===== config.mk =====
export PLATFORM = asap7
export DESIGN_NAME = id_ex_stage
export DESIGN_NICKNAME = d
export VERILOG_FILES = /design/src/rtl/alu_pkg.sv /design/src/rtl/fwd_mux.sv /design/src/rtl/id_ex_stage.sv
export SDC_FILE = /design/constraint.sdc
export NUM_CORES = 1
export LEC_CHECK = 0
export ABC_AREA = 1
export BUFFER_PORTS_ARGS = -buffer_cell BUFx2_ASAP7_75t_R
export CAP_MARGIN = 20
export CORE_ASPECT_RATIO = 0.6
export CORE_MARGIN = 1
export CORE_UTILIZATION = 30
export CORNER = BC
export CTS_CLUSTER_SIZE = 8
export DETAILED_ROUTE_END_ITERATION = 8
export PLACE_DENSITY_LB_ADDON = 0.2
export SYNTH_ARGS = -nofsm -noshare
export SYNTH_HDL_FRONTEND = slang
export SYNTH_SLANG_ARGS = --single-unit

===== constraint.sdc =====
# times in ps, capacitances in fF
create_clock -name clk -period 270 [get_ports clk]
set_input_delay 13.5 -clock clk [delete_from_list [all_inputs] [get_ports clk]]
set_output_delay 13.5 -clock clk [all_outputs]
set_load 5 [all_outputs]

===== src/rtl/alu_pkg.sv =====
// Shared ALU definitions: datapath width, operation encodings and legality check.
package alu_pkg;

  localparam int unsigned XLEN = 32;

  typedef enum logic [3:0] {
    ALU_ADD = 4'b0000,
    ALU_SUB = 4'b0001,
    ALU_AND = 4'b0010,
    ALU_OR  = 4'b0011,
    ALU_NOT = 4'b0100,
    ALU_SLT = 4'b1000
  } alu_op_e;

  function automatic logic is_legal_op(input logic [3:0] op);
    case (op)
      ALU_ADD, ALU_SUB, ALU_AND, ALU_OR, ALU_NOT, ALU_SLT: return 1'b1;
      default:                                            return 1'b0;
    endcase
  endfunction

endpackage


===== src/rtl/fwd_mux.sv =====
// Operand forwarding select: EX/MEM over MEM/WB over register file; x0 never forwarded.
module fwd_mux #(
  parameter int unsigned XLEN   = 32,
  parameter int unsigned REG_AW = 5
) (
  input  logic [REG_AW-1:0] Rs,
  input  logic [XLEN-1:0]   RsData,
  input  logic              ExMemRegWrite,
  input  logic [REG_AW-1:0] ExMemRd,
  input  logic [XLEN-1:0]   ExMemResult,
  input  logic              MemWbRegWrite,
  input  logic [REG_AW-1:0] MemWbRd,
  input  logic [XLEN-1:0]   MemWbResult,
  output logic [XLEN-1:0]   Fwd
);

  always_comb begin
    Fwd = RsData;
    if (ExMemRegWrite && (ExMemRd != '0) && (ExMemRd == Rs))
      Fwd = ExMemResult;
    else if (MemWbRegWrite && (MemWbRd != '0) && (MemWbRd == Rs))
      Fwd = MemWbResult;
  end

endmodule


===== src/rtl/id_ex_stage.sv =====
// Decode->execute pipeline register: forwarding, immediate select, op legality,
// valid/ready handshake with flush, and a saturating stall counter.
module id_ex_stage
  import alu_pkg::*;
#(
  parameter int unsigned XLEN    = alu_pkg::XLEN,
  parameter int unsigned IMM_W   = 12,
  parameter int unsigned REG_AW  = 5,
  parameter int unsigned STALL_W = 16
) (
  input  logic               clk,
  input  logic               rst_n,
  input  logic               Flush,
  input  logic               InValid,
  output logic               InReady,
  input  logic [REG_AW-1:0]  Rs1,
  input  logic [REG_AW-1:0]  Rs2,
  input  logic [XLEN-1:0]    Rs1Data,
  input  logic [XLEN-1:0]    Rs2Data,
  input  logic [IMM_W-1:0]   Imm,
  input  logic               UseImm,
  input  logic [3:0]         AluOp,
  input  logic [REG_AW-1:0]  Rd,
  input  logic               RegWrite,
  input  logic               ExMemRegWrite,
  input  logic [REG_AW-1:0]  ExMemRd,
  input  logic [XLEN-1:0]    ExMemResult,
  input  logic               MemWbRegWrite,
  input  logic [REG_AW-1:0]  MemWbRd,
  input  logic [XLEN-1:0]    MemWbResult,
  output logic               OutValid,
  input  logic               OutReady,
  output logic [XLEN-1:0]    A,
  output logic [XLEN-1:0]    B,
  output logic [3:0]         ALUControl,
  output logic [REG_AW-1:0]  OutRd,
  output logic               OutRegWrite,
  output logic               IllegalOp,
  output logic [STALL_W-1:0] StallCount
);

  logic [XLEN-1:0] fwd_a;
  logic [XLEN-1:0] fwd_b;
  logic [XLEN-1:0] imm_sext;
  logic            load;
  logic            stall;
  logic            op_legal;

  fwd_mux #(.XLEN(XLEN), .REG_AW(REG_AW)) u_fwd_a (
    .Rs(Rs1), .RsData(Rs1Data),
    .ExMemRegWrite(ExMemRegWrite), .ExMemRd(ExMemRd), .ExMemResult(ExMemResult),
    .MemWbRegWrite(MemWbRegWrite), .MemWbRd(MemWbRd), .MemWbResult(MemWbResult),
    .Fwd(fwd_a)
  );

  fwd_mux #(.XLEN(XLEN), .REG_AW(REG_AW)) u_fwd_b (
    .Rs(Rs2), .RsData(Rs2Data),
    .ExMemRegWrite(ExMemRegWrite), .ExMemRd(ExMemRd), .ExMemResult(ExMemResult),
    .MemWbRegWrite(MemWbRegWrite), .MemWbRd(MemWbRd), .MemWbResult(MemWbResult),
    .Fwd(fwd_b)
  );

  always_comb begin
    InReady  = !OutValid || OutReady;
    load     = InValid && InReady;
    stall    = OutValid && !OutReady;
    op_legal = is_legal_op(AluOp);
    imm_sext = {{(XLEN-IMM_W){Imm[IMM_W-1]}}, Imm};
  end

  always_ff @(posedge clk or negedge rst_n) begin
    if (!rst_n) begin
      OutValid    <= 1'b0;
      A           <= '0;
      B           <= '0;
      ALUControl  <= ALU_ADD;
      OutRd       <= '0;
      OutRegWrite <= 1'b0;
      IllegalOp   <= 1'b0;
      StallCount  <= '0;
    end else begin
      // Counted independently of flush/load so a flushed stall cycle still counts.
      if (stall && (StallCount != '1))
        StallCount <= StallCount + 1'b1;

      if (Flush) begin
        OutValid    <= 1'b0;
        OutRegWrite <= 1'b0;
      end else if (load) begin
        OutValid    <= 1'b1;
        A           <= fwd_a;
        B           <= UseImm ? imm_sext : fwd_b;
        ALUControl  <= op_legal ? AluOp : ALU_ADD;
        OutRd       <= Rd;
        OutRegWrite <= RegWrite && op_legal;
        IllegalOp   <= !op_legal;
      end else if (OutValid && OutReady) begin
        OutValid <= 1'b0;
      end
    end
  end

endmodule


==> results.toml, run 1 <==
[cells_and_area]
drive_gt1_share_pct = 41.58
final_common_cell = "BUFx2"
regArea_um2 = 34.88
nFillCells = 1939
final_cell_mix = "BUFx2, INVx1, AOI21x1"
syn2layout_area_growth_pct = 37.36
nets = 1576
finalInstanceArea_um2 = 146.6
antennaDiodeCount = 0
multiInputGateArea_um2 = 56.51

[setup_path]
crit_path_cell_trace = "NOR2x1, INVx2, NAND2x2, NOR2x2, INVx3, BUFx6f, AO21x1, OAI21x1, BUFx2"
critPathArrivalTime_ps = 252
crit_required_ps = 302
r2r-end = "A[16]"
reg2reg_depth = 9
end_kind = "flop"
r2r_start = "OutValid"
crit_path_max_incr_delay_ps = 45
critPathMaxFanout = 26
critical-path-top-delay-family = "buffers and inverters"
crit_buf_inv = 4
rrSetupSlack_ps = 50
cp_slowest_cell = "DFFASRHQNx1"
cp-start-kind = "flop"
critPathKind = "reg2reg"

[floorplan]
start_util_pct = 30.68
die_w_um = 26.35
pin_count = 271
die-area_um2 = 437.6
coreArea_um2 = 347.7
die_h_um = 16.61
num_rows = 53

[route]
dr_wl_m3_um = 1370
drt_iter0_drc = 88
wirelength_um = 3112
wl_m4_um = 270
routedWlPerCell_um = 2.064
wl_m2_um = 1283
num_vias = 9258
drt_pass1_iterations = 3
drc_errors = 0
antenna_left = 0
via_per_inst = 6.139

[logic_synthesis]
ys_ff_latch = 92
synth-adder-area-share_pct = 0
ys_async_sr_fraction_pct = 100.0
synth_compound_area_share_pct = 27.47
yosys.area_share.xor_xnor_pct = 5.029
synth_comb_area_leader = "compound AO/OA/AOI/OAI gates"
synth.distinct_cells = 36
synthCells = 858
yosysWarnings = 1
syn_avg_cell_area_um2 = 0.1244
syn-cell-area_um2 = 106.7
synth-simple-area-share_pct = 20.47
yosysSeqAreaShare_pct = 32.69
ys.flop_type = "DFFASRHQNx1"

[min_path]
hp-class = "in2reg"
min_to = "OutValid"
hold_start = "OutReady"
worstHoldPathCells = 4

[clock_network]
worstSkewPairLatency_ps = 44
cts_buffer_depth = 2
cts-root-buf = "BUFx8"
cts_buffers = 9
path_clk_slew_ps = 15
cts_tree = "done"
cts_resized = 0
clock-sinks = 92
post-cts-setup-buffers = 0
h-tree-depth = 3

[global_routing]
grt_pass1_vias = 9058
grt_pass1_wl_um = 4816
grt_max_degree = 46
grt_remaining_overflow = 0
grt_use_total_pct = 8.788

[sta]
rsz0062_at_grt = "false"
fin_skew_ps = 2.917
slew_viol_final = 0
fin_crit_ps = 219.9
tns_ps = 0
post-route-period-util_pct = 81.45
max_slew_margin_pct = 45.44
finalSetupViolCount = 0
worstMarginPinSlew_ps = 174.6
clock.fmax_ghz = 4.547
hold_violations = 0

[placement]
routabilityCongestion = 0.5748
postPlaceCellArea_um2 = 130.4
io_buffers = 270
hpwl_um = 2378

[pwr]
power_density_nw_per_um2 = 12720
vdd_drop_max_uv = 4994
leakage_nw = 76.93
power.total_mw = 1.864

[status]
run_status = "complete, no violations"

[job]
maxCapViolations = 0
Yosys cell counts (3+ instances only):
cell | count | area (um^2)
NAND2x1 | 107 | 9.360
BUFx6f | 10 | 1.458
INVx2 | 3 | 0.1750
NAND3x1 | 6 | 0.9623
XOR2x2 | 26 | 4.170
BUFx12f | 10 | 2.624
AO22x1 | 4 | 0.5249
NOR2x2 | 4 | 0.5832
INVx1 | 198 | 8.661
XNOR2x1 | 3 | 0.5249
BUFx3 | 9 | 0.7873
AND2x2 | 33 | 2.887
AOI21x1 | 109 | 12.71
OA21x2 | 4 | 0.4082
BUFx2 | 13 | 0.9477
BUFx4f | 3 | 0.3499
DFFASRHQNx1 | 92 | 34.88
NAND3x2 | 3 | 0.8748
OAI21x1 | 101 | 11.78
NAND2x2 | 3 | 0.4374
AND3x1 | 5 | 0.4374
AO21x1 | 39 | 3.412
NOR3x2 | 3 | 0.8748
NOR3x1 | 3 | 0.4811
NOR2x1 | 53 | 4.636
worst max path at each step:
stage                  startpoint              to  depth (start not counted)
global placement         OutValid           B[28]                          8
floorplan           StallCount[9]  StallCount[10]                          7
CTS                      OutValid           A[16]                          9
finish                   OutValid           A[16]                          9
detailed placement       OutValid           B[28]                          8
global route             OutValid           A[15]                          9
layout make-up:
cell class | instances | share of cell area [%]
Clock inverter | 6 | 0.6765
Tap cell | 106 | 2.109
Tie cell | 92 | 2.746
Inverter | 203 | 6.138
Sequential cell | 92 | 23.80
Multi-Input combinational cell | 516 | 38.56
Clock buffer | 9 | 1.074
Timing Repair Buffer | 484 | 24.90
worst reg2reg max path, stage by stage, from the launching register on:
cell and delay, ps:
DFFASRHQNx1 45, NOR2x1 15, INVx2 13, NAND2x2 10, NOR2x2 11, INVx3 20, BUFx6f 35, AO21x1 37
OAI21x1 10, BUFx2 13
metrics by stage:
| stage | hold slack (ps) | setup WS [ps] | cells | utilization, % |
|---|---|---|---|---|
| 6_report | 4.913 | 50.09 | 1508 | 42.15 |
| 5_1_grt | 1.876 | 38.50 | 1508 | 42.15 |
| 4_1_cts | 2.066 | 52.38 | 1508 | 42.15 |
| 3_5_place_dp | 28.78 | 62.52 | 1306 | 37.49 |
| 3_3_place_gp | 28.49 | 62.60 | 1306 | 37.49 |
| 2_1_floorplan | -3.404 | 76.16 | 949 | - |
power breakdown:
part | total (mW) | internal (mW) | switching [mW] | leakage (nW)
combinational | 0.889 | 0.373 | 0.516 | 64.4
clock | 0.380 | 0.167 | 0.213 | 1.82
sequential | 0.595 | 0.548 | 0.0471 | 10.7
metal layers:
layer | up-vias | track usage, % | share of wire, %
M7 | - | 0 | 0
M3 | 532 | 16.15 | 44
M5 | 0 | 3.258 | 6.0
M1 | 3594 | - | -
M4 | 180 | 3.402 | 8.7
M2 | 4952 | 20.45 | 41
M6 | 0 | 0 | 0
flip-flops by register name, summed over array words and instances (netlist names):
register / flops
A: 32
ALUControl: 4
B: 32
IllegalOp: 1
OutRd: 5
OutRegWrite: 1
OutValid: 1
StallCount: 16
timing repair:
action                                 CTS  global route
setup endpoints to repair                0             0
endpoints found under the hold margin   83             0
hold buffers                           187             0
kinds of logic (layout without fill, tap and decap cells):
family | count (synthesis) | after routing
AOI/OAI and AO/OA | 260 | 260
xor gates and xnor gates | 33 | 33
buffers and inverters | 249 | 702
DFF | 92 | 92
other | 1 | 92
and+or+nand+nor | 223 | 223
(Power assumes the default switching activity.)
==> inputs of run 2 (changes only) <==
Clock period 270 ps to 220 ps, I/O delays scaled along.
==> results.toml, run 2 (same netlist as run 1, synthesis figures left out) <==
[status]
run_status = "complete, no violations"

[sta]
clock.fmax_ghz = 4.714
fin_ws_ps = 7.854
fin_skew_ps = 2.994
max_slew_margin_pct = 68.77
rsz0062_at_grt = "false"
whs_ps = 3.097
slew_viol_final = 0
tns_ps = 0
worstMarginPinSlew_ps = 99.95
finalSetupViolCount = 0
hold_violations = 0
post-route-period-util_pct = 96.43
fin_crit_ps = 212.1

[pwr]
power_density_nw_per_um2 = 15650
vdd_drop_max_uv = 4219
pwr-share-comb_pct = 47.2
p_sw_uw = 955.7
p_int_mw = 1.360
leakage_nw = 78.82
pwr-share-clk_pct = 21.3
power_frac_seq_pct = 31.5
swShare_pct = 41.26
power.total_mw = 2.316

[route]
wl_m2_um = 1290
drc_errors = 0
wl_m4_um = 270
routedWlPerCell_um = 2.059
dr_wl_m3_um = 1387
via_per_inst = 6.119
drt_iter0_drc = 100
drt_pass1_iterations = 2
wirelength_um = 3131
antenna_left = 0
top_layer_used = "M5"
num_vias = 9307

[floorplan]
start_util_pct = 30.68
die_h_um = 16.61
num_rows = 53
die_w_um = 26.35
die-area_um2 = 437.6
pin_count = 271
coreArea_um2 = 347.7

[placement]
pre_cts_ws_ps = 19.63
io_buffers = 270
postPlaceCellArea_um2 = 131.3
routabilityCongestion = 0.5597
hpwl_um = 2439
dp_cells = 1316

[setup_path]
rrSetupSlack_ps = 8
critPathArrivalTime_ps = 243
crit_path_cell_trace = "NOR2x1, INVx2, NAND2x2, NOR2x2, INVx4, BUFx6f, AO21x1, OAI21x1, BUFx2"
reg2reg_depth = 9
critPathMaxFanout = 20
r2r_start = "OutValid"
cp_slowest_cell = "DFFASRHQNx1"
critical-path-top-delay-family = "buffers and inverters"
crit_path_max_incr_delay_ps = 45
critPathKind = "reg2reg"
cp-start-kind = "flop"
r2r-end = "A[9]"
end_kind = "flop"
crit_buf_inv = 4
crit_required_ps = 251

[global_routing]
grt_max_degree = 46
grt_pass1_vias = 9201
grt_pass1_wl_um = 4871
grt_remaining_overflow = 0
grt_use_total_pct = 8.845

[cells_and_area]
finalInstanceArea_um2 = 148.0
drive_gt1_share_pct = 42.12
nets = 1588
antennaDiodeCount = 0
largestRegisters = "A x32, B x32, StallCount x16"
syn2layout_area_growth_pct = 38.73
final_cell_mix = "BUFx2, INVx1, AOI21x1"
final_cells = 1521
utilization_pct = 42.57
final_common_cell = "BUFx2"

[clock_network]
path_clk_slew_ps = 15
cts_tree = "done"
h-tree-depth = 3
worstSkewPairLatency_ps = 45
cts_buffer_depth = 2
cts-root-buf = "BUFx8"
clock-sinks = 92
cts_buffers = 9

[min_path]
worstHoldPathCells = 3
hold_start = "Imm[11]"
hp-class = "in2reg"
min_to = "B[11]"

[job]
maxCapViolations = 0
[run 2: changes by cell type in the layout (fill, tap and decap cells not counted)]
cell / change
BUFx12f: +1
BUFx8: +1
INVx5: +3
INVx4: -2
INVx3: -1
CKINVDCx6p67: +1
CKINVDCx5p33: -1
BUFx2: +2
BUFx3: +9
[run 2: tightest hold or removal path: stages]
cell	delay, ps
BUFx2	13
AOI21x1	24
AOI21x1	11
[run 2: what timing repair did]
item | 4_1_cts | 5_1_grt
endpoints found under the hold margin | 95 | 0
endpoints found under the setup margin | 0 | 6
setup buffers | 0 | 0
gates resized for setup | 0 | 3
hold buffers | 189 | 0
[run 2: final cells by class]
class                   instances  area [um^2]
clock buffers                  10        1.750
clock inverters                 6        1.064
fillers                      1948        199.7
inverters                     203        9.010
multi-input cells             516        56.51
flip-flops and latches         92        34.88
well taps                     106        3.091
tie cells                      92        4.024
repair buffers                496        37.69
[run 2: power by group through the flow]
stage               clock network [mW]  registers, mW  logic (mW)
global route                     0.525          0.735        1.14
finish                           0.494          0.730        1.09
CTS                              0.509          0.730        1.10
global placement                     0          0.742       0.986
detailed placement                   0          0.743       0.986
floorplan                            0          0.738       0.703
[run 2: how the worst max path moves through the flow]
stage                        from        endpoint  slack [ps]  cells after the start
finish                   OutValid            A[9]           8                      9
global route             OutValid            A[9]         0.1                      9
CTS                      OutValid           A[15]          11                      9
detailed placement       OutValid           B[17]          20                      8
global placement         OutValid           B[30]          20                      8
floorplan           StallCount[9]  StallCount[10]          26                      7
[run 2: metal layers]
layer | GRT usage (%) | vias up
M1 | - | 3619
M2 | 20.65 | 4965
M3 | 16.28 | 538
M4 | 3.481 | 185
M5 | 3.101 | 0
M6 | 0 | 0
M7 | 0 | -
